[config.mk]
export PLATFORM = asap7
export DESIGN_NAME = matrix_load_ctl_flat
export DESIGN_NICKNAME = d
export VERILOG_FILES = /design/src/rtl/matrix_pkg.sv /design/src/rtl/matrix_load_ctl_if.sv /design/src/rtl/matrix_idx_ctr.sv /design/src/rtl/matrix_load_ctl.sv /design/src/flat_wrapper.sv
export SDC_FILE = /design/constraint.sdc
export NUM_CORES = 1
export LEC_CHECK = 0
export ABC_AREA = 0
export BUFFER_PORTS_ARGS = -buffer_cell BUFx2_ASAP7_75t_R
export CORE_ASPECT_RATIO = 1.25
export CORE_UTILIZATION = 45
export CORNER = TC
export DETAILED_ROUTE_END_ITERATION = 8
export PLACE_DENSITY = 0.73
export SYNTH_ARGS = -nofsm -noshare
export SYNTH_HDL_FRONTEND = slang
export SYNTH_SLANG_ARGS = --single-unit
[constraint.sdc]
# times in ps, capacitances in fF
create_clock -name CLK -period 290 [get_ports CLK]
set_input_delay 58 -clock CLK [delete_from_list [all_inputs] [get_ports CLK]]
set_output_delay 58 -clock CLK [all_outputs]
set_load 5 [all_outputs]
[src/rtl/matrix_pkg.sv]
// Shared types and widths for the matrix load controller.
// Holds datapath widths, bank count, FSM state type and a bank decode helper.
package matrix_pkg;

    localparam int DATA_W    = 32;
    localparam int ADDR_W    = 16;
    localparam int NBANK     = 16;
    localparam int BANK_W    = 4;
    localparam int IDX_W     = BANK_W + ADDR_W;
    localparam int MAX_ELEMS = NBANK * (2 ** ADDR_W);

    typedef enum logic [1:0] {
        ST_IDLE = 2'd0,
        ST_LOAD = 2'd1,
        ST_DONE = 2'd2
    } state_t;

    // Bank number to one-hot select / write-enable vector.
    function automatic logic [NBANK-1:0] bank_onehot(
        input logic [BANK_W-1:0] b
    );
        logic [NBANK-1:0] v;
        v    = '0;
        v[b] = 1'b1;
        return v;
    endfunction

endpackage

[src/rtl/matrix_load_ctl_if.sv]
// Bundle between the element source / datapath and the load controller.
// Ports: start/abort control, s_* element stream, ram_sel/a/din/we RAM
// write port, busy/done/err status. slave = controller view.
interface matrix_load_ctl_if;
    import matrix_pkg::*;

    logic              start;
    logic              abort;
    logic              s_valid;
    logic [DATA_W-1:0] s_data;
    logic              s_last;
    logic              s_ready;
    logic [NBANK-1:0]  ram_sel;
    logic [ADDR_W-1:0] a;
    logic [DATA_W-1:0] din;
    logic [NBANK-1:0]  we;
    logic              busy;
    logic              done;
    logic              err;

    modport master (
        output start, abort, s_valid, s_data, s_last,
        input  s_ready, ram_sel, a, din, we, busy, done, err
    );

    modport slave (
        input  start, abort, s_valid, s_data, s_last,
        output s_ready, ram_sel, a, din, we, busy, done, err
    );

endinterface

[src/rtl/matrix_idx_ctr.sv]
// Element index counter: bank in the top bits, row address below.
// Ports: CLK, RST_L, clr, inc in; idx (20 bits), tc (idx at last element) out.
module matrix_idx_ctr
    import matrix_pkg::*;
#(
    parameter int TOTAL = 1024 * 1024
) (
    input  logic             CLK,
    input  logic             RST_L,
    input  logic             clr,
    input  logic             inc,
    output logic [IDX_W-1:0] idx,
    output logic             tc
);

    localparam logic [IDX_W-1:0] LAST = IDX_W'(TOTAL - 1);

    always_ff @(posedge CLK) begin
        if (!RST_L) begin
            idx <= '0;
        end else if (clr) begin
            idx <= '0;
        end else if (inc) begin
            idx <= idx + IDX_W'(1);
        end
    end

    assign tc = (idx == LAST);

endmodule

[src/rtl/matrix_load_ctl.sv]
// Streams a row-major matrix into 16 banked RAMs, one element per cycle.
// Ports: CLK, RST_L (sync, active-low), bus (slave modport of the bundle).
module matrix_load_ctl
    import matrix_pkg::*;
#(
    parameter int ROWS = 1024,
    parameter int COLS = 1024
) (
    input  logic                CLK,
    input  logic                RST_L,
    matrix_load_ctl_if.slave    bus
);

    localparam int TOTAL = ROWS * COLS;

    if (TOTAL < 1 || TOTAL > MAX_ELEMS) begin : g_size_chk
        $error("matrix_load_ctl: ROWS*COLS out of range");
    end

    state_t            state;
    state_t            state_nxt;
    logic              clr;
    logic              fire;
    logic              wr;
    logic              tc;
    logic [IDX_W-1:0]  idx;

    logic [NBANK-1:0]  we_q;
    logic [NBANK-1:0]  sel_q;
    logic [ADDR_W-1:0] a_q;
    logic [DATA_W-1:0] din_q;
    logic              err_q;

    assign fire = bus.s_valid && (state == ST_LOAD);
    // A beat taken in the abort cycle is dropped, not written.
    assign wr   = fire && !bus.abort;

    matrix_idx_ctr #(
        .TOTAL (TOTAL)
    ) u_idx (
        .CLK   (CLK),
        .RST_L (RST_L),
        .clr   (clr),
        .inc   (wr),
        .idx   (idx),
        .tc    (tc)
    );

    always_ff @(posedge CLK) begin
        if (!RST_L) begin
            state <= ST_IDLE;
        end else begin
            state <= state_nxt;
        end
    end

    always_comb begin
        state_nxt = state;
        clr       = 1'b0;
        unique case (state)
            ST_IDLE: begin
                if (bus.start && !bus.abort) begin
                    state_nxt = ST_LOAD;
                    clr       = 1'b1;
                end
            end
            ST_LOAD: begin
                if (bus.abort) begin
                    state_nxt = ST_IDLE;
                end else if (fire && tc) begin
                    state_nxt = ST_DONE;
                end
            end
            ST_DONE: begin
                state_nxt = ST_IDLE;
            end
            default: begin
                state_nxt = ST_IDLE;
            end
        endcase
    end

    // Write port is registered; address/data/select hold between beats.
    always_ff @(posedge CLK) begin
        if (!RST_L) begin
            we_q  <= '0;
            sel_q <= '0;
            a_q   <= '0;
            din_q <= '0;
        end else if (wr) begin
            we_q  <= bank_onehot(idx[IDX_W-1:ADDR_W]);
            sel_q <= bank_onehot(idx[IDX_W-1:ADDR_W]);
            a_q   <= idx[ADDR_W-1:0];
            din_q <= bus.s_data;
        end else begin
            we_q  <= '0;
        end
    end

    // Framing error: s_last must coincide exactly with the final element.
    always_ff @(posedge CLK) begin
        if (!RST_L) begin
            err_q <= 1'b0;
        end else if (clr) begin
            err_q <= 1'b0;
        end else if (wr && (bus.s_last != tc)) begin
            err_q <= 1'b1;
        end
    end

    assign bus.s_ready = (state == ST_LOAD);
    assign bus.busy    = (state == ST_LOAD);
    assign bus.done    = (state == ST_DONE);
    assign bus.err     = err_q;
    assign bus.we      = we_q;
    assign bus.ram_sel = sel_q;
    assign bus.a       = a_q;
    assign bus.din     = din_q;

endmodule

[src/flat_wrapper.sv]
// flat-port wrapper written by rule: the top's interface ports become plain ports
module matrix_load_ctl_flat import matrix_pkg::*;
#(
    parameter int ROWS = 1024,
    parameter int COLS = 1024
)
  (CLK, RST_L, bus_start, bus_abort, bus_s_valid, bus_s_data, bus_s_last, bus_s_ready, bus_ram_sel, bus_a, bus_din, bus_we, bus_busy, bus_done, bus_err);
  matrix_load_ctl_if bus_i ();
  input  logic CLK;
  input  logic RST_L;
  input wire logic [$bits(bus_i.start)-1:0] bus_start;
  input wire logic [$bits(bus_i.abort)-1:0] bus_abort;
  input wire logic [$bits(bus_i.s_valid)-1:0] bus_s_valid;
  input wire logic [$bits(bus_i.s_data)-1:0] bus_s_data;
  input wire logic [$bits(bus_i.s_last)-1:0] bus_s_last;
  output wire logic [$bits(bus_i.s_ready)-1:0] bus_s_ready;
  output wire logic [$bits(bus_i.ram_sel)-1:0] bus_ram_sel;
  output wire logic [$bits(bus_i.a)-1:0] bus_a;
  output wire logic [$bits(bus_i.din)-1:0] bus_din;
  output wire logic [$bits(bus_i.we)-1:0] bus_we;
  output wire logic [$bits(bus_i.busy)-1:0] bus_busy;
  output wire logic [$bits(bus_i.done)-1:0] bus_done;
  output wire logic [$bits(bus_i.err)-1:0] bus_err;
  assign bus_i.start = bus_start;
  assign bus_i.abort = bus_abort;
  assign bus_i.s_valid = bus_s_valid;
  assign bus_i.s_data = bus_s_data;
  assign bus_i.s_last = bus_s_last;
  assign bus_s_ready = bus_i.s_ready;
  assign bus_ram_sel = bus_i.ram_sel;
  assign bus_a = bus_i.a;
  assign bus_din = bus_i.din;
  assign bus_we = bus_i.we;
  assign bus_busy = bus_i.busy;
  assign bus_done = bus_i.done;
  assign bus_err = bus_i.err;
  matrix_load_ctl #(.ROWS(ROWS), .COLS(COLS)) u_core (.CLK(CLK), .RST_L(RST_L), .bus(bus_i));
endmodule
==> reports/metrics.cfg <==
[clocking]
numCtsBuffers=9
cts.path.max_buffers=2
cts_tree=built
htree_levels=3
cts_setup_buffers=0
cts.root.buffer_cell=BUFx4
cts_resized=0
cts_hold_buf=0
clk_pin_slew_ps=31
cts_sinks=103
clock_latency_ps=67

[run_status]
run_status=complete, no violations

[synthesis]
synthDistinctLibCells=22
synth-simple-area-share_pct=21.63
syn-instance-count=444
ys_seq_area_share_pct=51.86
syn_nets=482
yosysWarnings=1
synth_seq_cells=103
synth-xor-area-share_pct=1.410
synth_comb_area_leader=simple AND/OR/NAND/NOR gates
synthesis.area_um2=57.91
synthFlopType=DFFHQNx1
synth_compound_area_share_pct=14.22
synthArstFlopShare_pct=0
synth_area_per_cell_um2=0.1304
synth_fa_ha_area_share_pct=0

[sta]
hold_viol_final=0
min_period_ps=283.7
slew_viol_final=0
setup_violations=0
setup_tns_ps=0
fin_skew_ps=5.198
whs_ps=22.16
clock.fmax_ghz=3.525
finalCritPeriodShare_pct=97.82
worstMarginPinSlew_ps=93.36
timing.final.ws_setup_ps=6.313
slew_headroom_pct=70.82

[global_route]
grt_pass1_wl_mm=1.790
grt_usage_pct=7.781
grt_pass1_vias=3919
gr-total-overflow=0
grt_max_degree=57

[worst_setup_path]
cp.arrival_ps=338
required_ps=344
crit_type=reg2reg
cp-end-kind=flop
worst_setup_path_start_kind=flop
path_max_fanout=3

[floorplan]
die_area_um2=178.3
start_util_pct=46.18
die_h_um=14.68
rows=46
die_x_um=12.15
ios=122
core_um2=125.4

[place]
place_area_um2=69.78
dp_cells=654
io_buffer_count=121
post-place-ws_ps=0.8111
hpwl_um=839.8
gp_congestion=0.5416

[cells_and_area]
finish.net_count=613
design_area_um2=72.54
area_growth_pct=25.25
drive_above_1_share_pct=46.03
num_antenna_cells=0
finalNonFillerCells=672

[drt]
num_vias=4044
routed_wl_mm=1.118
ant_nets=0
drc_errors=0
wl_per_cell_um=1.664
drt-pass1-iter-count=3
drtIter0Drc=127
viasPerCell=6.018

[worst_hold_path]
hp-class=in2reg

[flow_run]
cap_violations=0

[power_and_ir_drop]
p_leak_nw=75.67
vdd.ir_drop.worst_v=0.004987
power_density_mw_per_mm2=10620

-- metal layers --
metal	wire length, um	vias up	global-route usage (%)
M7	0	-	0
M6	0	0	0
M5	79	0	3.852
M4	100	86	3.030
M3	527	207	15.36
M2	411	2078	15.93
M1	-	1673	-
-- state kept, by name (all words and copies together), names as in the netlist --
signal / cells
u_core.state: 2
u_core.bus.a: 16
u_core.bus.we: 16
u_core.u_idx.idx: 20
u_core.bus.din: 32
u_core.bus.ram_sel: 16
u_core.bus.err: 1
-- where the power goes --
group	switching (mW)	total [mW]	leakage, nW	internal [mW]
registers	0.00194	0.426	22.6	0.425
logic	0.0277	0.0489	49.8	0.0212
clock network	0.146	0.295	3.25	0.149
total	0.175	0.770	75.7	0.595
-- cell usage after synthesis (3+ instances only) --
| master | number | area (um^2) |
|---|---|---|
| OR5x1 | 3 | 0.3499 |
| OA211x2 | 51 | 5.949 |
| DFFHQNx1 | 103 | 30.03 |
| NAND2x1 | 31 | 2.712 |
| AND4x1 | 5 | 0.5103 |
| AO21x1 | 13 | 1.137 |
| OAI22x1 | 3 | 0.4374 |
| XNOR2x2 | 4 | 0.6415 |
| AND3x1 | 23 | 2.012 |
| OR3x1 | 5 | 0.4374 |
| AND2x2 | 10 | 0.8748 |
| INVx1 | 99 | 4.330 |
| OR2x2 | 39 | 3.412 |
| NOR2x1 | 10 | 0.8748 |
| BUFx2 | 23 | 1.677 |
| OR4x1 | 12 | 1.225 |
| OAI21x1 | 4 | 0.4666 |
-- layout by cell type (no fill, tap or decap) --
master and instances:
DFFHQNx1 103, OAI21x1 4, OR4x2 1, BUFx3 22
AO221x1 1, BUFx4 9, OA211x2 51, INVx6 1
INVx1 99, AND4x1 5, XNOR2x1 1, BUFx6f 1
OR3x1 5, AO21x1 13, CKINVDCx5p33 1, NAND2x1 31
OR5x1 3, AND2x2 10, OA21x2 1, OAI22x1 3
XNOR2x2 4, OR4x1 12, BUFx2 122, OR2x2 39
AND3x1 23, BUFx24 3, BUFx10 1, INVx3 1
NOR2x1 10
-- layout make-up --
| cell class | count | area (um^2) |
|---|---|---|
| Clock buffer | 13 | 2.070 |
| Fill cell | 681 | 52.88 |
| Multi-Input combinational cell | 217 | 21.58 |
| Sequential cell | 103 | 30.03 |
| Inverter | 99 | 4.330 |
| Tap cell | 92 | 2.683 |
| Timing Repair Buffer | 145 | 11.33 |
| Clock inverter | 3 | 0.5103 |
-- critical path: stages, from the launching register on --
cell	delay, ps
DFFHQNx1	58
OR4x1	43
OR5x1	54
BUFx3	24
OR5x1	52
NAND2x1	13
OA211x2	27
-- cells by family (layout without fill, tap and decap cells) --
group | Yosys count | after routing
DFF | 103 | 103
xor gates and xnor gates | 5 | 5
and+or+nand+nor | 139 | 139
AOI/OAI and AO/OA | 73 | 73
buffers and inverters | 124 | 260
-- metrics by stage --
| step | util (%) | power [mW] |
|---|---|---|
| after detailed placement | 55.64 | 0.4944 |
| after CTS | 57.70 | 0.7740 |
| after global placement | 55.64 | 0.4940 |
| final | 57.84 | 0.7701 |
| after floorplan | - | 0.4768 |
| after global routing | 57.84 | 0.7873 |
-- path summary, 6_finish.rpt --
check	from	slack, ps	endpoint	cells after the start
worst min-delay path	bus_start	22	u_core.state[0]$_SDFFE_PN0P_	2
worst min register to register	u_core.bus.ram_sel[8]$_SDFFE_PN0P_	53	u_core.bus.ram_sel[8]$_SDFFE_PN0P_	1
worst max register to register	u_core.u_idx.idx[3]$_SDFFE_PP0P_	6	u_core.u_idx.idx[17]$_SDFFE_PP0P_	6
worst max-delay path	u_core.u_idx.idx[3]$_SDFFE_PP0P_	6	u_core.u_idx.idx[17]$_SDFFE_PP0P_	6
(Power assumes the default switching activity.)
